Note: the PDK is modified. The flow below ran on ASAP7 with modified .lib files, in which the cells' delays, pin capacitances and power were randomly rescaled. The results are therefore not those of the original ASAP7. The other PDK files (.lef, .gds, wire RC) are unchanged.

`config.mk`:
```
export PLATFORM = asap7
export DESIGN_NAME = branch_stack
export DESIGN_NICKNAME = d
export VERILOG_FILES = /design/src/rtl/branch_stack_pkg.sv /design/src/rtl/branch_stack_strobe_edge.sv /design/src/rtl/branch_stack.sv
export SDC_FILE = /design/constraint.sdc
export NUM_CORES = 1
export LEC_CHECK = 0
export ABC_CLOCK_PERIOD_IN_PS = 440
export BUFFER_PORTS_ARGS = -buffer_cell BUFx4_ASAP7_75t_R
export CORE_MARGIN = 1
export CORE_UTILIZATION = 25
export CORNER = TC
export CTS_CLUSTER_SIZE = 8
export DETAILED_ROUTE_END_ITERATION = 16
export MAX_ROUTING_LAYER = M5
export PLACE_DENSITY_LB_ADDON = 0.08
export SYNTH_ARGS = -nofsm -noshare
export SYNTH_HDL_FRONTEND = slang
export SYNTH_SLANG_ARGS = --single-unit
export TC_NLDM_LIB_FILES = /design/modified/asap7sc7p5t_AO_RVT_TT_nldm_211120.lib /design/modified/asap7sc7p5t_INVBUF_RVT_TT_nldm_220122.lib /design/modified/asap7sc7p5t_OA_RVT_TT_nldm_211120.lib /design/modified/asap7sc7p5t_SIMPLE_RVT_TT_nldm_211120.lib /design/modified/asap7sc7p5t_SEQ_RVT_TT_nldm_220123.lib
export TNS_END_PERCENT = 20
```
`constraint.sdc`:
```
# times in ps, capacitances in fF
create_clock -name clk -period 440 [get_ports clk]
set_clock_uncertainty 15 [all_clocks]
set_input_delay 22 -clock clk [delete_from_list [all_inputs] [get_ports clk]]
set_output_delay 22 -clock clk [all_outputs]
set_load 2 [all_outputs]
```
`src/rtl/branch_stack_pkg.sv`:
```
`default_nettype none
// ============================================================================
// branch_stack_pkg : shared state encodings and default sizes for branch_stack
// Rev 1.0
// ============================================================================
package branch_stack_pkg;

    localparam int BS_DATA_LEN = 8;
    localparam int BS_DEPTH    = 16;

    typedef enum logic [2:0] {
        BS_IDLE = 3'b000,
        BS_PUSH = 3'b001,
        BS_POP  = 3'b010,
        BS_SWAP = 3'b011,
        BS_HOLD = 3'b100
    } bs_state_e;

endpackage
`default_nettype wire

```
`src/rtl/branch_stack_strobe_edge.sv`:
```
`default_nettype none
// ============================================================================
// strobe_edge : sanitises a possibly floating strobe and flags its rising edge
// Rev 1.0
// ============================================================================
module strobe_edge (
    input  logic clk,
    input  logic rstn,
    input  logic strobe_i,
    output logic level_o,
    output logic rise_o
);

    logic level_q;

    // A floating (z) or unknown strobe from the PC counts as inactive.
    assign level_o = (strobe_i === 1'b1);
    assign rise_o  = level_o & ~level_q;

    always_ff @(posedge clk or negedge rstn) begin
        if (!rstn) begin
            level_q <= 1'b0;
        end else begin
            level_q <= level_o;
        end
    end

endmodule
`default_nettype wire

```
`src/rtl/branch_stack.sv`:
```
`default_nettype none
// ============================================================================
// branch_stack : edge-triggered LIFO of branch/return targets beside the PC
// Rev 1.0
// ============================================================================
module branch_stack
    import branch_stack_pkg::*;
#(
    parameter int DATA_LEN = BS_DATA_LEN,
    parameter int DEPTH    = BS_DEPTH
) (
    input  logic                     clk,
    input  logic                     rstn,
    input  logic                     en,
    input  logic                     stk_push,
    input  logic                     stk_pop,
    input  logic [DATA_LEN-1:0]      stk_data_in,
    output logic [DATA_LEN-1:0]      stk_data_out,
    output logic [$clog2(DEPTH):0]   stk_count,
    output logic                     stk_full,
    output logic                     stk_empty,
    output logic                     op_done,
    output logic                     ovf_err,
    output logic                     unf_err,
    input  logic                     err_clr
);

    localparam int AW  = $clog2(DEPTH);
    localparam int SPW = AW + 1;

    logic push_lvl, push_rise, pop_lvl, pop_rise;

    strobe_edge u_push_edge (
        .clk      (clk),
        .rstn     (rstn),
        .strobe_i (stk_push),
        .level_o  (push_lvl),
        .rise_o   (push_rise)
    );

    strobe_edge u_pop_edge (
        .clk      (clk),
        .rstn     (rstn),
        .strobe_i (stk_pop),
        .level_o  (pop_lvl),
        .rise_o   (pop_rise)
    );

    bs_state_e           state_q, state_d;
    logic [SPW-1:0]      sp_q, sp_d;
    logic [SPW-1:0]      sp_m1;
    logic [DATA_LEN-1:0] dout_q, dout_d;
    logic                op_done_q, op_done_d;
    logic                ovf_q, ovf_d;
    logic                unf_q, unf_d;
    logic                mem_we;
    logic [DATA_LEN-1:0] mem [DEPTH];

    assign sp_m1     = sp_q - SPW'(1);
    assign stk_full  = (sp_q == SPW'(DEPTH));
    assign stk_empty = (sp_q == '0);

    always_comb begin
        state_d   = state_q;
        sp_d      = sp_q;
        dout_d    = dout_q;
        op_done_d = 1'b0;
        ovf_d     = err_clr ? 1'b0 : ovf_q;
        unf_d     = err_clr ? 1'b0 : unf_q;
        mem_we    = 1'b0;
        case (state_q)
            BS_IDLE: begin
                if (en) begin
                    if (push_rise && pop_rise) begin
                        state_d = BS_SWAP;
                    end else if (push_rise) begin
                        state_d = BS_PUSH;
                    end else if (pop_rise) begin
                        state_d = BS_POP;
                    end
                end
            end
            BS_PUSH: begin
                op_done_d = 1'b1;
                state_d   = BS_HOLD;
                if (!stk_full) begin
                    mem_we = 1'b1;
                    sp_d   = sp_q + SPW'(1);
                end else begin
                    ovf_d = 1'b1;
                end
            end
            BS_POP: begin
                op_done_d = 1'b1;
                state_d   = BS_HOLD;
                if (!stk_empty) begin
                    dout_d = mem[sp_m1[AW-1:0]];
                    sp_d   = sp_m1;
                end else begin
                    unf_d = 1'b1;
                end
            end
            BS_SWAP: begin
                op_done_d = 1'b1;
                state_d   = BS_HOLD;
                dout_d    = stk_data_in;
            end
            BS_HOLD: begin
                // Strobes must both drop before any new edge is serviced.
                if (!push_lvl && !pop_lvl) begin
                    state_d = BS_IDLE;
                end
            end
            default: begin
                state_d = BS_IDLE;
            end
        endcase
    end

    always_ff @(posedge clk or negedge rstn) begin
        if (!rstn) begin
            state_q   <= BS_IDLE;
            sp_q      <= '0;
            dout_q    <= '0;
            op_done_q <= 1'b0;
            ovf_q     <= 1'b0;
            unf_q     <= 1'b0;
        end else begin
            state_q   <= state_d;
            sp_q      <= sp_d;
            dout_q    <= dout_d;
            op_done_q <= op_done_d;
            ovf_q     <= ovf_d;
            unf_q     <= unf_d;
        end
    end

    always_ff @(posedge clk) begin
        if (mem_we) begin
            mem[sp_q[AW-1:0]] <= stk_data_in;
        end
    end

    // op_done rises together with the updated data/count it announces.
    assign stk_data_out = dout_q;
    assign stk_count    = sp_q;
    assign op_done      = op_done_q;
    assign ovf_err      = ovf_q;
    assign unf_err      = unf_q;

endmodule
`default_nettype wire

```
`asap7_excerpts/config.mk`:
```
# Some lines of asap7/config.mk
# The design's config.mk overrides what is set with ?=.
export DONT_USE_CELLS          = *x1p*_ASAP7* *xp*_ASAP7*
export DONT_USE_CELLS          += SDF* ICG*
export IO_PLACER_H             ?= M4
export IO_PLACER_V             ?= M5
export MIN_ROUTING_LAYER       ?= M2
export MIN_CLK_ROUTING_LAYER   ?= M4
export MAX_ROUTING_LAYER       ?= M7
```
`asap7_excerpts/tech.lef`:
```
# Some lines of asap7/lef/asap7_tech_1x_201209.lef
LAYER M1
  TYPE ROUTING ;
  DIRECTION VERTICAL ;
  PITCH 0.036 ;
  WIDTH 0.018 ;
END M1
LAYER M2
  TYPE ROUTING ;
  DIRECTION HORIZONTAL ;
  WIDTH 0.018 ;
  PITCH 0.045 0.036 ;
END M2
LAYER M3
  TYPE ROUTING ;
  DIRECTION VERTICAL ;
  PITCH 0.036 ;
  WIDTH 0.018 ;
END M3
LAYER M4
  TYPE ROUTING ;
  DIRECTION HORIZONTAL ;
  PITCH 0.048 ;
  WIDTH 0.024 ;
END M4
LAYER M5
  TYPE ROUTING ;
  DIRECTION VERTICAL ;
  PITCH 0.048 ;
  WIDTH 0.024 ;
END M5
LAYER M6
  TYPE ROUTING ;
  DIRECTION HORIZONTAL ;
  PITCH 0.064 ;
  WIDTH 0.032 ;
END M6
LAYER M7
  TYPE ROUTING ;
  DIRECTION VERTICAL ;
  PITCH 0.064 ;
  WIDTH 0.032 ;
  TYPE ROUTING ;
  DIRECTION VERTICAL ;
END M7
# Some lines of asap7/lef/asap7sc7p5t_28_R_1x_220121a.lef
SITE asap7sc7p5t
  CLASS CORE ;
  SIZE 0.054 BY 0.270 ;
END asap7sc7p5t
```
`asap7_excerpts/setRC.tcl`:
```
# Some lines of asap7/setRC.tcl
# kohm/um and fF/um, for estimates until the routed wires are extracted.
set_layer_rc -layer M2 -resistance 4.62311E-02 -capacitance 1.84542E-01
set_layer_rc -layer M3 -resistance 3.63251E-02 -capacitance 1.53955E-01
set_layer_rc -layer M4 -resistance 2.03083E-02 -capacitance 1.89434E-01
set_layer_rc -layer M5 -resistance 1.93005E-02 -capacitance 1.71593E-01
set_layer_rc -layer M6 -resistance 1.18619E-02 -capacitance 1.76146E-01
set_layer_rc -layer M7 -resistance 1.25311E-02 -capacitance 1.47030E-01
set_wire_rc -signal -resistance 3.23151E-02 -capacitance 1.73323E-01
set_wire_rc -clock -resistance 5.13971E-02 -capacitance 1.44549E-01
```
`asap7_excerpts/modified/cells.lib`:
```
/* modified .lib (not the original values) */
/* Excerpt of the modified library that the flow read. It holds, for a selection of cell families,
   the type with the most total area after synthesis of run 1. It also covers part of the worst
   setup path after synthesis of run 1. Some of that path's arcs have their delay table, with only
   the index points near the path's slews and loads. Where several tables fit an arc's edges, the
   slowest sets its delay; tables that set no delay on this path are left out. Further tables are
   examples, with their first few index points only. All files have the units and conditions of the
   first. Other cells, attributes and tables are omitted. */
/* /design/modified/asap7sc7p5t_AO_RVT_TT_nldm_211120.lib (modified) */
library (asap7sc7p5t_AO_RVT_TT_nldm_211120) {
  delay_model : table_lookup;
  capacitive_load_unit (1,ff);
  leakage_power_unit : "1pW";
  time_unit : "1ps";
  voltage_unit : "1V";
  nom_voltage : 0.7;
  lu_table_template (delay_template_7x7_x1) {
    variable_1 : input_net_transition;
    variable_2 : total_output_net_capacitance;
  }
  cell (AO21x1_ASAP7_75t_R) {
    area : 0.08748;
    leakage_power () {
      value : 128.613;
    }
    pin (Y) {
      direction : output;
      function : "(A1 * A2) + (B)";
    }
    pin (A1) {
      direction : input;
      capacitance : 0.400338;
      rise_capacitance : 0.400338;
      fall_capacitance : 0.394185;
    }
    pin (A2) {
      direction : input;
      capacitance : 0.410414;
      rise_capacitance : 0.410414;
      fall_capacitance : 0.410119;
    }
    pin (B) {
      direction : input;
      capacitance : 0.410931;
      rise_capacitance : 0.406447;
      fall_capacitance : 0.410931;
    }
  }
  cell (AO32x1_ASAP7_75t_R) {
    area : 0.11664;
    pin (Y) {
      direction : output;
      function : "(A1 * A2 * A3) + (B1 * B2)";
      timing () {
        related_pin : "A3";
        timing_sense : positive_unate;
        timing_type : combinational;
        when : "(A1 * A2 * B1 * !B2)";
        cell_fall (delay_template_7x7_x1) {
          index_1 ("5, 10");
          index_2 ("0.72, 1.44, 2.88");
          values ( \
            "20.2964, 22.6429, 26.5039", \
            "21.2529, 23.591, 27.4889" \
          );
        }
      }
    }
    pin (A1) {
      direction : input;
      capacitance : 0.361727;
      rise_capacitance : 0.358928;
      fall_capacitance : 0.361727;
    }
    pin (A2) {
      direction : input;
      capacitance : 0.300148;
      rise_capacitance : 0.300148;
      fall_capacitance : 0.297491;
    }
    pin (A3) {
      direction : input;
      capacitance : 0.335035;
      rise_capacitance : 0.335035;
      fall_capacitance : 0.331957;
    }
    pin (B1) {
      direction : input;
      capacitance : 0.318997;
      rise_capacitance : 0.318997;
      fall_capacitance : 0.318987;
    }
    pin (B2) {
      direction : input;
      capacitance : 0.288816;
      rise_capacitance : 0.288816;
      fall_capacitance : 0.284741;
    }
  }
}
/* /design/modified/asap7sc7p5t_INVBUF_RVT_TT_nldm_220122.lib (modified) */
library (asap7sc7p5t_INVBUF_RVT_TT_nldm_211120) {
  lu_table_template (delay_template_7x7_x1) {
    variable_1 : input_net_transition;
    variable_2 : total_output_net_capacitance;
  }
  cell (BUFx2_ASAP7_75t_R) {
    area : 0.0729;
    leakage_power () {
      value : 216.917;
    }
    pin (Y) {
      direction : output;
      function : "A";
      timing () {
        related_pin : "A";
        timing_sense : positive_unate;
        timing_type : combinational;
        cell_rise (delay_template_7x7_x1) {
          index_1 ("20, 40");
          index_2 ("2.88, 5.76");
          values ( \
            "14.2884, 17.6597", \
            "17.3824, 20.7888" \
          );
        }
      }
    }
    pin (A) {
      direction : input;
      capacitance : 0.427423;
      rise_capacitance : 0.427423;
      fall_capacitance : 0.427384;
    }
  }
  cell (INVx1_ASAP7_75t_R) {
    area : 0.04374;
    leakage_power () {
      value : 49.624;
    }
    pin (Y) {
      direction : output;
      function : "!A";
      timing () {
        related_pin : "A";
        timing_sense : negative_unate;
        timing_type : combinational;
        cell_rise (delay_template_7x7_x1) {
          index_1 ("5, 10, 20");
          index_2 ("0.72, 1.44");
          values ( \
            "3.868, 5.5111", \
            "4.87164, 6.5049", \
            "6.49219, 8.55042" \
          );
        }
      }
    }
    pin (A) {
      direction : input;
      capacitance : 0.43395;
      rise_capacitance : 0.43395;
      fall_capacitance : 0.433753;
    }
  }
}
/* /design/modified/asap7sc7p5t_OA_RVT_TT_nldm_211120.lib (modified) */
library (asap7sc7p5t_OA_RVT_TT_nldm_211120) {
  lu_table_template (delay_template_7x7_x1) {
    variable_1 : input_net_transition;
    variable_2 : total_output_net_capacitance;
  }
  power_lut_template (power_template_7x7_x1) {
    variable_1 : input_transition_time;
    variable_2 : total_output_net_capacitance;
  }
  cell (OA211x2_ASAP7_75t_R) {
    area : 0.11664;
    pin (Y) {
      direction : output;
      function : "(A1 * B * C) + (A2 * B * C)";
      timing () {
        related_pin : "B";
        timing_sense : positive_unate;
        timing_type : combinational;
        when : "(A1 * A2 * C)";
        cell_fall (delay_template_7x7_x1) {
          index_1 ("10, 20");
          index_2 ("1.44, 2.88");
          values ( \
            "25.7848, 28.6147", \
            "28.0951, 30.9113" \
          );
        }
      }
    }
    pin (A1) {
      direction : input;
      capacitance : 0.507616;
      rise_capacitance : 0.502448;
      fall_capacitance : 0.507616;
    }
    pin (A2) {
      direction : input;
      capacitance : 0.537584;
      rise_capacitance : 0.537317;
      fall_capacitance : 0.537584;
    }
    pin (B) {
      direction : input;
      capacitance : 0.409564;
      rise_capacitance : 0.409564;
      fall_capacitance : 0.403051;
    }
    pin (C) {
      direction : input;
      capacitance : 0.420632;
      rise_capacitance : 0.420632;
      fall_capacitance : 0.41169;
    }
  }
  cell (OA21x2_ASAP7_75t_R) {
    area : 0.10206;
    leakage_power () {
      value : 307.632;
    }
    pin (Y) {
      direction : output;
      function : "(A1 * B) + (A2 * B)";
      internal_power () {
        related_pin : "B";
        when : "(!A1 * A2)";
        rise_power (power_template_7x7_x1) {
          index_1 ("5, 10");
          index_2 ("1.44, 2.88, 5.76");
          values ( \
            "0.168199, 0.176327, 0.184574", \
            "0.164614, 0.172497, 0.180954" \
          );
        }
      }
    }
    pin (A1) {
      direction : input;
      capacitance : 0.576871;
      rise_capacitance : 0.569031;
      fall_capacitance : 0.576871;
    }
    pin (A2) {
      direction : input;
      capacitance : 0.608287;
      rise_capacitance : 0.607281;
      fall_capacitance : 0.608287;
    }
    pin (B) {
      direction : input;
      capacitance : 0.59556;
      rise_capacitance : 0.59556;
      fall_capacitance : 0.587715;
    }
  }
}
/* /design/modified/asap7sc7p5t_SIMPLE_RVT_TT_nldm_211120.lib (modified) */
library (asap7sc7p5t_SIMPLE_RVT_TT_nldm_211120) {
  lu_table_template (delay_template_7x7_x1) {
    variable_1 : input_net_transition;
    variable_2 : total_output_net_capacitance;
  }
  power_lut_template (power_template_7x7_x1) {
    variable_1 : input_transition_time;
    variable_2 : total_output_net_capacitance;
  }
  cell (AND2x2_ASAP7_75t_R) {
    area : 0.08748;
    leakage_power () {
      value : 134.807;
    }
    pin (Y) {
      direction : output;
      function : "(A * B)";
    }
    pin (A) {
      direction : input;
      capacitance : 0.507492;
      rise_capacitance : 0.507492;
      fall_capacitance : 0.493608;
    }
    pin (B) {
      direction : input;
      capacitance : 0.552638;
      rise_capacitance : 0.552326;
      fall_capacitance : 0.552638;
    }
  }
  cell (AND3x1_ASAP7_75t_R) {
    area : 0.08748;
    pin (Y) {
      direction : output;
      function : "(A * B * C)";
      timing () {
        related_pin : "B";
        timing_sense : positive_unate;
        timing_type : combinational;
        cell_rise (delay_template_7x7_x1) {
          index_1 ("5, 10, 20");
          index_2 ("1.44, 2.88");
          values ( \
            "16.0237, 19.904", \
            "16.7035, 20.5751", \
            "18.0478, 21.9139" \
          );
        }
      }
    }
    pin (A) {
      direction : input;
      capacitance : 0.619243;
      rise_capacitance : 0.618557;
      fall_capacitance : 0.619243;
    }
    pin (B) {
      direction : input;
      capacitance : 0.580666;
      rise_capacitance : 0.580666;
      fall_capacitance : 0.568156;
    }
    pin (C) {
      direction : input;
      capacitance : 0.579904;
      rise_capacitance : 0.579904;
      fall_capacitance : 0.566241;
    }
  }
  cell (NAND2x1_ASAP7_75t_R) {
    area : 0.08748;
    leakage_power () {
      value : 166.961;
    }
    pin (Y) {
      direction : output;
      function : "(!A) + (!B)";
      timing () {
        related_pin : "A";
        timing_sense : negative_unate;
        timing_type : combinational;
        cell_rise (delay_template_7x7_x1) {
          index_1 ("5, 10");
          index_2 ("0.72, 1.44");
          values ( \
            "9.44316, 12.1406", \
            "11.0042, 13.7901" \
          );
        }
      }
      internal_power () {
        related_pin : "B";
        rise_power (power_template_7x7_x1) {
          index_1 ("5, 10");
          index_2 ("0.72, 1.44");
          values ( \
            "0.170628, 0.177415", \
            "0.163915, 0.169233" \
          );
        }
      }
    }
    pin (A) {
      direction : input;
      capacitance : 0.871361;
      rise_capacitance : 0.871361;
      fall_capacitance : 0.839494;
    }
    pin (B) {
      direction : input;
      capacitance : 0.871491;
      rise_capacitance : 0.870182;
      fall_capacitance : 0.871491;
    }
  }
  cell (NOR2x1_ASAP7_75t_R) {
    area : 0.08748;
    leakage_power () {
      value : 126.377;
    }
    pin (Y) {
      direction : output;
      function : "(!A * !B)";
      timing () {
        related_pin : "A";
        timing_sense : negative_unate;
        timing_type : combinational;
        cell_rise (delay_template_7x7_x1) {
          index_1 ("5, 10");
          index_2 ("0.72, 1.44");
          values ( \
            "8.9263, 11.6247", \
            "10.3724, 13.0921" \
          );
        }
      }
    }
    pin (A) {
      direction : input;
      capacitance : 0.791074;
      rise_capacitance : 0.761357;
      fall_capacitance : 0.791074;
    }
    pin (B) {
      direction : input;
      capacitance : 0.803572;
      rise_capacitance : 0.803572;
      fall_capacitance : 0.801621;
    }
  }
  cell (OR4x1_ASAP7_75t_R) {
    area : 0.10206;
    leakage_power () {
      value : 163.441;
    }
    pin (Y) {
      direction : output;
      function : "(A) + (B) + (C) + (D)";
      timing () {
        related_pin : "A";
        timing_sense : positive_unate;
        timing_type : combinational;
        cell_rise (delay_template_7x7_x1) {
          index_1 ("5, 10, 20");
          index_2 ("0.72, 1.44");
          values ( \
            "9.58251, 11.7592", \
            "10.7859, 12.9522", \
            "12.8555, 15.0231" \
          );
        }
      }
    }
    pin (A) {
      direction : input;
      capacitance : 0.584252;
      rise_capacitance : 0.584252;
      fall_capacitance : 0.580648;
    }
    pin (B) {
      direction : input;
      capacitance : 0.540818;
      rise_capacitance : 0.530253;
      fall_capacitance : 0.540818;
    }
    pin (C) {
      direction : input;
      capacitance : 0.536821;
      rise_capacitance : 0.526288;
      fall_capacitance : 0.536821;
    }
    pin (D) {
      direction : input;
      capacitance : 0.555887;
      rise_capacitance : 0.543696;
      fall_capacitance : 0.555887;
    }
  }
  cell (TIEHIx1_ASAP7_75t_R) {
    area : 0.04374;
    leakage_power () {
      value : 1.13111;
    }
    pin (H) {
      direction : output;
      function : "1";
    }
  }
  cell (XNOR2x2_ASAP7_75t_R) {
    area : 0.16038;
    leakage_power () {
      value : 215.249;
    }
    pin (Y) {
      direction : output;
      function : "(A * B) + (!A * !B)";
      timing () {
        related_pin : "B";
        timing_sense : negative_unate;
        timing_type : combinational;
        when : "!A";
        cell_fall (delay_template_7x7_x1) {
          index_1 ("10, 20");
          index_2 ("2.88, 5.76");
          values ( \
            "31.7792, 36.596", \
            "33.9252, 38.7356" \
          );
        }
      }
    }
    pin (A) {
      direction : input;
      capacitance : 0.992108;
      rise_capacitance : 0.987761;
      fall_capacitance : 0.992108;
    }
    pin (B) {
      direction : input;
      capacitance : 0.959155;
      rise_capacitance : 0.959155;
      fall_capacitance : 0.852485;
    }
  }
}
/* /design/modified/asap7sc7p5t_SEQ_RVT_TT_nldm_220123.lib (modified) */
library (asap7sc7p5t_SEQ_RVT_TT_nldm_220123) {
  lu_table_template (delay_template_7x7) {
    variable_1 : input_net_transition;
    variable_2 : total_output_net_capacitance;
  }
  power_lut_template (passive_power_template_7x1) {
    variable_1 : input_transition_time;
  }
  cell (DFFASRHQNx1_ASAP7_75t_R) {
    area : 0.37908;
    pin (QN) {
      direction : output;
      function : "IQN";
      timing () {
        related_pin : "CLK";
        timing_sense : non_unate;
        timing_type : rising_edge;
        cell_rise (delay_template_7x7) {
          index_1 ("5, 10, 20");
          index_2 ("0.72, 1.44, 2.88, 5.76");
          values ( \
            "30.7716, 33.8836, 39.001, 47.4652", \
            "31.8064, 34.9174, 40.0382, 48.503", \
            "33.8197, 36.941, 42.0563, 50.5182" \
          );
        }
      }
    }
    pin (CLK) {
      direction : input;
      capacitance : 0.45827;
      rise_capacitance : 0.45827;
      fall_capacitance : 0.456485;
    }
    pin (D) {
      direction : input;
      capacitance : 0.556062;
      rise_capacitance : 0.556062;
      fall_capacitance : 0.553167;
    }
    pin (RESETN) {
      direction : input;
      capacitance : 0.732392;
      rise_capacitance : 0.732392;
      fall_capacitance : 0.729951;
    }
    pin (SETN) {
      direction : input;
      capacitance : 1.06866;
      rise_capacitance : 1.06647;
      fall_capacitance : 1.06866;
    }
    ff (IQN,IQNN) {
      clear : "!SETN";
      clocked_on : "CLK";
      next_state : "!D";
      preset : "!RESETN";
    }
  }
  cell (DFFHQNx1_ASAP7_75t_R) {
    area : 0.2916;
    leakage_power () {
      value : 404.337;
    }
    pin (QN) {
      direction : output;
      function : "IQN";
    }
    pin (CLK) {
      direction : input;
      capacitance : 0.469989;
      rise_capacitance : 0.469722;
      fall_capacitance : 0.469989;
      internal_power () {
        when : "(!D * !QN)";
        fall_power (passive_power_template_7x1) {
          index_1 ("5, 10, 20");
          values ( \
            "0.321349, 0.319427, 0.316123" \
          );
        }
      }
    }
    pin (D) {
      direction : input;
      capacitance : 0.553234;
      rise_capacitance : 0.553234;
      fall_capacitance : 0.550149;
    }
    ff (IQN,IQNN) {
      clocked_on : "CLK";
      next_state : "!D";
    }
  }
}
```
(results with the modified .lib)
# The excerpt's cells in the synthesized netlist of run 1
[synth_cells_by_type]
columns = ["cell_type", "count", "total_area_um2"]
rows = [
  ["DFFHQNx1", 128, 37.325],
  ["NAND2x1", 154, 13.472],
  ["OA21x2", 98, 10.002],
  ["BUFx2", 110, 8.019],
  ["DFFASRHQNx1", 21, 7.961],
  ["OA211x2", 62, 7.232],
  ["AO21x1", 51, 4.461],
  ["NOR2x1", 36, 3.149],
  ["INVx1", 68, 2.974],
  ["OR4x1", 23, 2.347],
  ["XNOR2x2", 8, 1.283],
  ["AND2x2", 12, 1.050],
  ["AND3x1", 12, 1.050],
  ["AO32x1", 9, 1.050],
  ["TIEHIx1", 1, 0.044],
  ["other types (13)", 61, 6.911],
  ["all cells", 854, 108.329],
]

# Slew, load and delay along the worst setup path after synthesis of run 1
# No wires, ideal clock.
[synth_launch]
path_kind = "register to register"
launch_clk_at_ps = 0.0
[synth_path_arcs]
columns = ["cell_type", "pins", "edges", "input_slew_ps", "fanout", "load_cap_fF", "cell_delay_ps", "t_out_ps"]
rows = [
  ["DFFASRHQNx1", "CLK->QN", "rise->rise", 0.0, 4, 2.36, 36.1, 36.1],
  ["BUFx2", "A->Y", "rise->rise", 20.8, 10, 5.55, 17.5, 53.7],
  ["AND3x1", "B->Y", "rise->rise", 15.7, 2, 1.83, 18.5, 72.2],
  ["XNOR2x2", "B->Y", "rise->fall", 13.3, 9, 3.99, 34.3, 106.5],
  ["OA211x2", "B->Y", "fall->fall", 16.6, 1, 0.33, 25.1, 131.7],
  ["AO32x1", "A3->Y", "fall->fall", 8.3, 1, 0.41, 19.9, 151.6],
  ["AO21x1", "B->Y", "fall->fall", 6.7, 1, 0.50, 13.8, 165.4],
  ["BUFx3", "A->Y", "fall->fall", 5.8, 1, 0.55, 8.7, 174.1],
]
[synth_capture]
arrival_time_ps = 174.1
required_ps = 420.9
setup_slack_ps = 246.7

(results with the modified .lib)
==> results.py, run 1 <==
metrics = {
    "logic_synthesis": {
        "ys_ff_latch": 149,
        "syn_avg_cell_area_um2": 0.127,
        "synth.area.top_cells": "DFFHQNx1 34%, NAND2x1 12%, OA21x2 9.2%",
        "synth_top_area_share": 0.345,
        "syn_inst": 854,
        "yosys_warnings": 1,
        "ys_seq_area_frac": 0.418,
        "yosys.area.top_type": "DFFHQNx1",
        "synth.distinct_cells": 28,
        "synth.cell_area_um2": 108,
    },
    "drt": {
        "vias": 7127,
        "m2_length_mm": 1.27,
        "wl_m3_mm": 1.28,
        "wl_per_cell_um": 2.70,
        "drc": 0,
        "routed.top_layer": "M5",
        "ant_nets": 0,
        "totalWireLength_mm": 2.71,
        "dr_wl_m4_um": 110,
        "detail_route.first_pass.iterations": 6,
        "vias_per_cell": 7.11,
        "drt_iter0_drc": 132,
    },
    "critical_path": {
        "arrival_ps": 303,
        "end_kind": "flop",
        "cpPeakStageDelay_ps": 78,
        "cp.required_ps": 459,
        "worstPathCellList": "INVx1 > NAND2x1 > OR4x1 > NAND2x1 > OA21x2",
        "critPathKind": "flop to flop",
        "slowest_stage": "DFFASRHQNx1",
        "path_common_cell": "NAND2x1",
        "crit_fanout": 23,
        "startpoint_type": "flop",
    },
    "placed_design": {
        "place_ws_ps": 164,
        "portBuffers": 31,
        "gpl.final_weighted_congestion": 0.560,
        "hpwl_mm": 1.72,
    },
    "floorplan": {
        "die_h_um": 22.8,
        "core_um2": 427,
        "floorplan.initialDensity": 0.254,
        "die_w_um": 22.8,
        "die_area_um2": 521,
        "placement_rows": 76,
        "io-pin-count": 32,
    },
    "power_and_ir_drop": {
        "switching_power_w": 0.000626,
        "total_power_w": 0.00162,
        "p_seq_frac": 0.275,
        "p_per_area_nw_per_um2": 13800,
        "swShare": 0.387,
        "total_leakage_power_nw": 163,
        "ir_drop_mv": 3.44,
        "power_frac_clock": 0.249,
        "internal-power_w": 0.000991,
        "comb_power_share": 0.476,
    },
    "clock_network": {
        "clk_path_buf_depth": 2,
        "clock-sinks": 149,
        "path_clk_slew_ps": 9,
        "h-tree-depth": 4,
        "post_cts_resized": 0,
        "cts_buffers": 17,
        "clk_latency_ps": 44,
        "cts_tree": "done",
        "cts_setup_buffers": 0,
        "cts-root-buf": "BUFx4",
    },
    "finish": {
        "layout_common_cells": "154 x NAND2x1, 128 x DFFHQNx1, 98 x OA21x2",
        "antennaDiodeCount": 0,
        "layout_commonest_cell": "NAND2x1",
        "final_util": 0.275,
        "area_growth_pct": 8.22,
        "drive_gt1_frac": 0.335,
        "nNetsFinal": 852,
    },
    "global_routing": {
        "grt_pass1_wl_mm": 3.99,
        "grt_max_degree": 118,
        "grt_overflow_total": 0,
        "track_usage": 0.0822,
        "grt_pass1_vias": 6349,
    },
    "timing": {
        "post-route-min-period_ps": 285,
        "clock.fmax_ghz": 3.51,
        "setup_viol": 0,
        "hold_violations": 0,
        "post-route-period-util": 0.647,
        "finalWorstSetupSlack_ps": 155,
        "worst_slew_pin_slew_ps": 228,
        "max-slew-margin-rel": 0.288,
        "rsz0062_at_grt": "no",
        "fin_setup_tns_ps": 0,
        "maxSlewViolCount": 0,
    },
    "job": {
        "max_cap_viol_count": 0,
    },
    "min_path": {
        "hold_class": "input pin to flop",
    },
    "run_status": {
        "status": "finished clean",
    },
}
==> worst max-delay path, delay by kind of cell, from the launching register on <==
kind	cells	cell delay (ps)
flip-flops	1	78
AO/OA/AOI/OAI	1	17
AND/OR/NAND/NOR	3	106
buffers and inverters	1	49
==> Yosys cell counts <==
cell and n:
BUFx3 11, OR2x2 4, OR5x1 2, OA211x2 62
AND3x1 12, BUFx2 110, DFFHQNx1 128, BUFx4f 1
DFFASRHQNx1 21, AO21x1 51, XNOR2x1 1, OA22x2 1
TIEHIx1 1, AND4x1 10, AND5x2 1, OR3x1 15
AO32x1 9, INVx1 68, AOI21x1 1, XNOR2x2 8
AOI211x1 9, OR4x1 23, OA21x2 98, AND5x1 4
NOR2x1 36, AND2x2 12, NAND2x1 154, AO221x1 1
==> per-layer routing <==
metal | up-vias | track usage
M1 | 2766 | -
M2 | 4074 | 0.156
M3 | 259 | 0.122
M4 | 28 | 0.0146
M5 | 0 | 0.0162
M6 | 0 | -
M7 | - | -
==> area by class of cell <==
type,instances,area [um2]
Timing Repair Buffer,67,5.88
Multi-Input combinational cell,514,50.9
Sequential cell,149,45.3
Tie cell,21,0.919
Tap cell,152,4.43
Inverter,68,2.97
Fill cell,1900,309
Clock buffer,28,6.25
Clock inverter,4,0.569
==> worst paths after layout <==
kind,from,slack (ps),to,cells past startpoint
worst max-delay path,stk_count[2],155,mem[7][0],5
max in group asynchronous,rstn,384,u_pop_edge.level_q,5
worst min-delay path,stk_data_in[4],2,mem[10][4],3
min in group asynchronous,rstn,8,ovf_err,5
worst max register to register,stk_count[2],155,mem[7][0],5
worst min register to register,unf_err,24,unf_err,2
==> metrics by stage <==
step | cell area [um2] | hold WS (ps) | instances
2_1_floorplan | 109 | -5.70 | 874
3_3_place_gp | 108 | 13.6 | 937
3_5_place_dp | 108 | 12.5 | 937
4_1_cts | 117 | 0.000298 | 1000
5_1_grt | 117 | 0.464 | 1003
6_report | 117 | 2.10 | 1003
==> sequential cells by signal, summed over array words and instances (netlist names) <==
signal / cells
stk_count: 5
ovf_err: 1
op_done: 1
u_pop_edge.level_q: 1
unf_err: 1
mem: 128
u_push_edge.level_q: 1
stk_data_out: 8
state_q: 3
==> timing repair <==
| action | 4_1_cts | 5_1_grt |
|---|---|---|
| hold buffers | 31 | 3 |
| endpoints found under the setup margin | 0 | 0 |
| hold endpoints to repair | 148 | 5 |
==> kinds of logic after synthesis <==
family	count (synthesis)	synth area share
AOI/OAI and AO/OA	232	0.228
xor gates and xnor gates	9	0.0135
buffers and inverters	190	0.111
DFF	149	0.418
other	1	0.000404
and+or+nand+nor	273	0.228
==> power groups by stage <==
stage / Combinational, W / Sequential, W / Clock (W)
floorplan: 0.000699 / 0.000416 / 0
global placement: 0.000765 / 0.000450 / 0
detailed placement: 0.000762 / 0.000449 / 0
CTS: 0.000771 / 0.000446 / 0.000411
global route: 0.000811 / 0.000454 / 0.000423
finish: 0.000769 / 0.000445 / 0.000404
Power figures use the tool's default switching activity.
==> run 2, diff against run 1 <==
- ABC_CLOCK_PERIOD_IN_PS: 440 -> 280
- clock period: 440 -> 280 ps (I/O delays scaled with it)
(results with the modified .lib)
==> results.py, run 2 (synthesized netlist as in run 1, its figures left out) <==
metrics = {
    "floorplan": {
        "die_h_um": 22.8,
        "core_um2": 427,
        "floorplan.initialDensity": 0.254,
        "io-pin-count": 32,
        "die_area_um2": 521,
        "die_w_um": 22.8,
        "placement_rows": 76,
    },
    "drt": {
        "vias": 7322,
        "detail_route.first_pass.iterations": 4,
        "totalWireLength_mm": 2.72,
        "drt_iter0_drc": 123,
        "dr_wl_m4_um": 109,
        "wl_m3_mm": 1.33,
        "ant_nets": 0,
        "wl_per_cell_um": 2.65,
        "vias_per_cell": 7.12,
        "drc": 0,
        "m2_length_mm": 1.24,
    },
    "global_routing": {
        "grt_max_degree": 62,
        "grt_overflow_total": 0,
        "grt_pass1_vias": 6581,
        "track_usage": 0.0823,
        "grt_pass1_wl_mm": 3.96,
    },
    "critical_path": {
        "worstPathCellList": "BUFx3 > BUFx6f > NAND2x1 > OA211x2 > OR4x1 > OA211x2 > AO21x1",
        "path_buf_inv": 2,
        "rrSetupSlack_ps": 27,
        "rr_worst_depth": 7,
        "crit_fanout": 61,
        "crit_start": "stk_count[1]",
        "critPathKind": "flop to flop",
        "crit-reg2reg-capture": "stk_data_out[3]",
        "cp.required_ps": 302,
        "worst-path-stages": 7,
        "cpPeakStageDelay_ps": 51,
        "slowest_stage": "DFFASRHQNx1",
        "crit_path_end": "stk_data_out[3]",
        "path_common_cell": "OA211x2",
        "arrival_ps": 275,
        "end_kind": "flop",
        "startpoint_type": "flop",
        "cp_top_family": "compound AO/OA/AOI/OAI gates",
        "timing.rr.start": "stk_count[1]",
    },
    "power_and_ir_drop": {
        "power_frac_clock": 0.240,
        "total_leakage_power_nw": 167,
        "comb_power_share": 0.492,
        "p_per_area_nw_per_um2": 21300,
        "ir_drop_mv": 5.39,
        "switching_power_w": 0.000993,
        "internal-power_w": 0.00154,
        "swShare": 0.392,
        "p_seq_frac": 0.268,
    },
    "timing": {
        "post-route-min-period_ps": 253,
        "rsz0062_at_grt": "no",
        "worst_slew_pin_slew_ps": 118,
        "clock.fmax_ghz": 3.95,
        "hold_violations": 0,
        "setup_viol": 0,
        "post-route-period-util": 0.904,
        "max-slew-margin-rel": 0.630,
        "maxSlewViolCount": 0,
        "whs_ps": 4.73,
        "fin_setup_tns_ps": 0,
    },
    "clock_network": {
        "clk_path_buf_depth": 2,
        "cts_tree": "done",
        "path_clk_slew_ps": 9,
        "cts_buffers": 17,
        "h-tree-depth": 4,
        "clk_latency_ps": 44,
        "post_cts_resized": 0,
        "cts-root-buf": "BUFx4",
        "clock-sinks": 149,
    },
    "placed_design": {
        "hpwl_mm": 1.71,
        "portBuffers": 31,
        "gpl.final_weighted_congestion": 0.583,
    },
    "finish": {
        "fillers": 1912,
        "drive_gt1_frac": 0.355,
        "nNetsFinal": 878,
        "antennaDiodeCount": 0,
        "layout_commonest_cell": "NAND2x1",
        "largest_reg_flops": 128,
        "area_growth_pct": 9.91,
        "final_util": 0.279,
        "layout_common_cells": "154 x NAND2x1, 128 x DFFHQNx1, 98 x OA21x2",
    },
    "run_status": {
        "status": "finished clean",
    },
    "job": {
        "max_cap_viol_count": 0,
    },
    "min_path": {
        "hold_class": "input pin to flop",
    },
}
run 2: worst min path at each step:
stage                         startpoint              end  depth (start not counted)
after detailed placement            rstn          unf_err                          1
final                     stk_data_in[2]        mem[4][2]                          4
after global routing      stk_data_in[0]  stk_data_out[0]                          4
after CTS                 stk_data_in[6]        mem[9][6]                          4
after floorplan                     rstn          op_done                          0
after global placement              rstn          unf_err                          1
run 2: metrics by stage:
stage          area [um2]  worst slack, ps  total power (W)  instances
2_1_floorplan         109             86.7          0.00175        874
3_3_place_gp          109             50.8          0.00192        951
3_5_place_dp          109             49.1          0.00192        951
4_1_cts               119             46.1          0.00255       1028
5_1_grt               119             21.9          0.00265       1029
6_report              119             26.8          0.00253       1029
run 2: final cells by class:
cell class                 instances  area, um2  area share
multi-input combinational        514       50.9       0.428
sequential                       149       45.3       0.380
timing repair buffer              93       8.03      0.0675
clock buffer                      28       5.90      0.0496
tap                              152       4.43      0.0372
inverter                          68       2.97      0.0250
tie                               21      0.919     0.00771
clock inverter                     4      0.583     0.00490
run 2: worst min-delay path, stage by stage:
cell	delay, ps
BUFx2	8
BUFx2	9
BUFx4	16
AO21x1	17
run 2: layer usage:
layer  vias to the layer above  GRT usage  share of wire
M1                        2818          -              -
M2                        4206      0.150           0.45
M3                         267      0.127           0.49
M4                          31     0.0143          0.040
M5                           0     0.0159          0.017
M6                           0          -              0
M7                           -          -              0
run 2: power by group through the flow:
stage	logic, W	registers (W)	clock network (W)
after floorplan	0.00110	0.000653	0
after global placement	0.00124	0.000685	0
after detailed placement	0.00124	0.000685	0
after CTS	0.00125	0.000680	0.000617
after global routing	0.00131	0.000691	0.000640
final	0.00125	0.000679	0.000607
run 2: repair_timing:
action	in CTS	in global routing
hold buffers	45	1
hold endpoints to repair	155	1
setup buffers	0	0
==> run 3, diff against run 2 <==
- PLACE_DENSITY: unset -> 0.38
- PLACE_DENSITY_LB_ADDON: 0.08 -> unset
(results with the modified .lib)
==> results.py, run 3 (synthesized netlist as in run 1, its figures left out) <==
metrics = {
    "finish": {
        "drive_gt1_frac": 0.358,
        "final_cells": 1033,
        "fillers": 1979,
        "nNetsFinal": 883,
        "multi_input_area_um2": 50.9,
        "area_growth_pct": 10.0,
        "layout_commonest_cell": "NAND2x1",
        "seq_area_um2": 45.3,
        "largest_reg_flops": 128,
        "antennaDiodeCount": 0,
        "layout_common_cells": "154 x NAND2x1, 128 x DFFHQNx1, 98 x OA21x2",
    },
    "critical_path": {
        "crit_start": "stk_count[1]",
        "rrSetupSlack_ps": 49,
        "timing.rr.start": "stk_count[1]",
        "startpoint_type": "flop",
        "worstPathCellList": "BUFx6f > BUFx6f > NAND2x1 > OA211x2 > OR4x1 > OA211x2 > AO21x1",
        "cpPeakStageDelay_ps": 50,
        "end_kind": "flop",
        "crit-reg2reg-capture": "stk_data_out[2]",
        "arrival_ps": 253,
        "slowest_stage": "DFFASRHQNx1",
        "crit_fanout": 41,
        "rr_worst_depth": 7,
        "path_buf_inv": 2,
        "worst-path-stages": 7,
        "cp.required_ps": 303,
        "critPathKind": "flop to flop",
        "cp_top_family": "compound AO/OA/AOI/OAI gates",
    },
    "floorplan": {
        "die_h_um": 22.8,
        "die_w_um": 22.8,
        "core_um2": 427,
        "io-pin-count": 32,
        "die_area_um2": 521,
        "floorplan.initialDensity": 0.254,
        "placement_rows": 76,
    },
    "timing": {
        "max-slew-margin-rel": 0.661,
        "rsz0062_at_grt": "no",
        "post-route-period-util": 0.824,
        "whs_ps": 5.30,
        "hold_violations": 0,
        "post-route-min-period_ps": 231,
        "setup_viol": 0,
        "maxSlewViolCount": 0,
        "fin_setup_tns_ps": 0,
        "worst_slew_pin_slew_ps": 108,
        "finalWorstSetupSlack_ps": 49.4,
        "clock.fmax_ghz": 4.34,
    },
    "min_path": {
        "hold_start": "stk_data_in[5]",
        "hold-path-cell-count": 4,
        "hold-path-endpoint": "mem[6][5]",
        "hold_class": "input pin to flop",
    },
    "clock_network": {
        "path_clk_slew_ps": 9,
        "cts_setup_buffers": 0,
        "post_cts_resized": 0,
        "cts_buffers": 17,
        "cts-root-buf": "BUFx4",
        "clk_path_buf_depth": 2,
        "cts_hold_buf": 44,
        "cts_tree": "done",
        "clock-sinks": 149,
        "clk_latency_ps": 44,
        "h-tree-depth": 4,
    },
    "placed_design": {
        "dp.cells": 958,
        "place_ws_ps": 55.1,
        "portBuffers": 31,
        "gpl.final_weighted_congestion": 0.566,
        "hpwl_mm": 1.68,
    },
    "global_routing": {
        "grt_pass1_wl_mm": 4.03,
        "grt_overflow_total": 0,
        "grt_pass1_vias": 6364,
        "track_usage": 0.0840,
        "grt_max_degree": 45,
    },
    "drt": {
        "wl_per_cell_um": 2.66,
        "vias": 7219,
        "totalWireLength_mm": 2.75,
        "wl_m3_mm": 1.30,
        "ant_nets": 0,
        "dr_wl_m4_um": 108,
        "drt_iter0_drc": 124,
        "detail_route.first_pass.iterations": 2,
        "vias_per_cell": 6.99,
        "m2_length_mm": 1.30,
        "drc": 0,
    },
    "power_and_ir_drop": {
        "ir_drop_mv": 6.34,
        "p_per_area_nw_per_um2": 21100,
        "total_leakage_power_nw": 169,
    },
    "run_status": {
        "status": "finished clean",
    },
    "job": {
        "max_cap_viol_count": 0,
    },
}
## run 3: cell types whose count changed in the layout (fill, tap and decap cells not counted), sizes merged
cell	delta
BUF	+3
CKINVDC	-1
INV	+2
## run 3: cell type report
type | count | area share
inverter | 68 | 0.0250
multi-input combinational | 514 | 0.427
tie | 21 | 0.00771
timing repair buffer | 98 | 0.0718
tap | 152 | 0.0372
clock buffer | 26 | 0.0471
sequential | 149 | 0.380
clock inverter | 5 | 0.00391
## run 3: how the worst max path moves through the flow
stage	to	slack, ps
final	stk_data_out[2]	49
after global placement	mem[7][7]	56
after floorplan	stk_data_out[0]	87
after CTS	mem[3][7]	52
after detailed placement	mem[7][7]	55
after global routing	mem[3][5]	44
## run 3: worst register-to-register path, stage delays in order (launching register included)
cell         delay, ps
DFFASRHQNx1         50
BUFx6f              16
BUFx6f              24
NAND2x1             29
OA211x2             25
OR4x1               27
OA211x2             25
AO21x1              14
## run 3: per-stage QoR
step / power (W) / cell area (um2) / util
2_1_floorplan: 0.00175 / 109 / -
3_3_place_gp: 0.00192 / 110 / 0.258
3_5_place_dp: 0.00192 / 110 / 0.258
4_1_cts: 0.00254 / 119 / 0.279
5_1_grt: 0.00263 / 119 / 0.279
6_report: 0.00251 / 119 / 0.279
## run 3: power breakdown
group	switching (W)	total (W)	internal, W
registers	0.000130	0.000676	0.000545
logic	0.000607	0.00124	0.000636
clock network	0.000248	0.000594	0.000346
## run 3: routing by layer
layer / track usage / vias to the layer above / part of all wire
M7: - / - / 0
M6: - / 0 / 0
M5: 0.0132 / 0 / 0.013
M4: 0.0161 / 41 / 0.039
M3: 0.124 / 204 / 0.47
M2: 0.161 / 4147 / 0.47
M1: - / 2827 / -
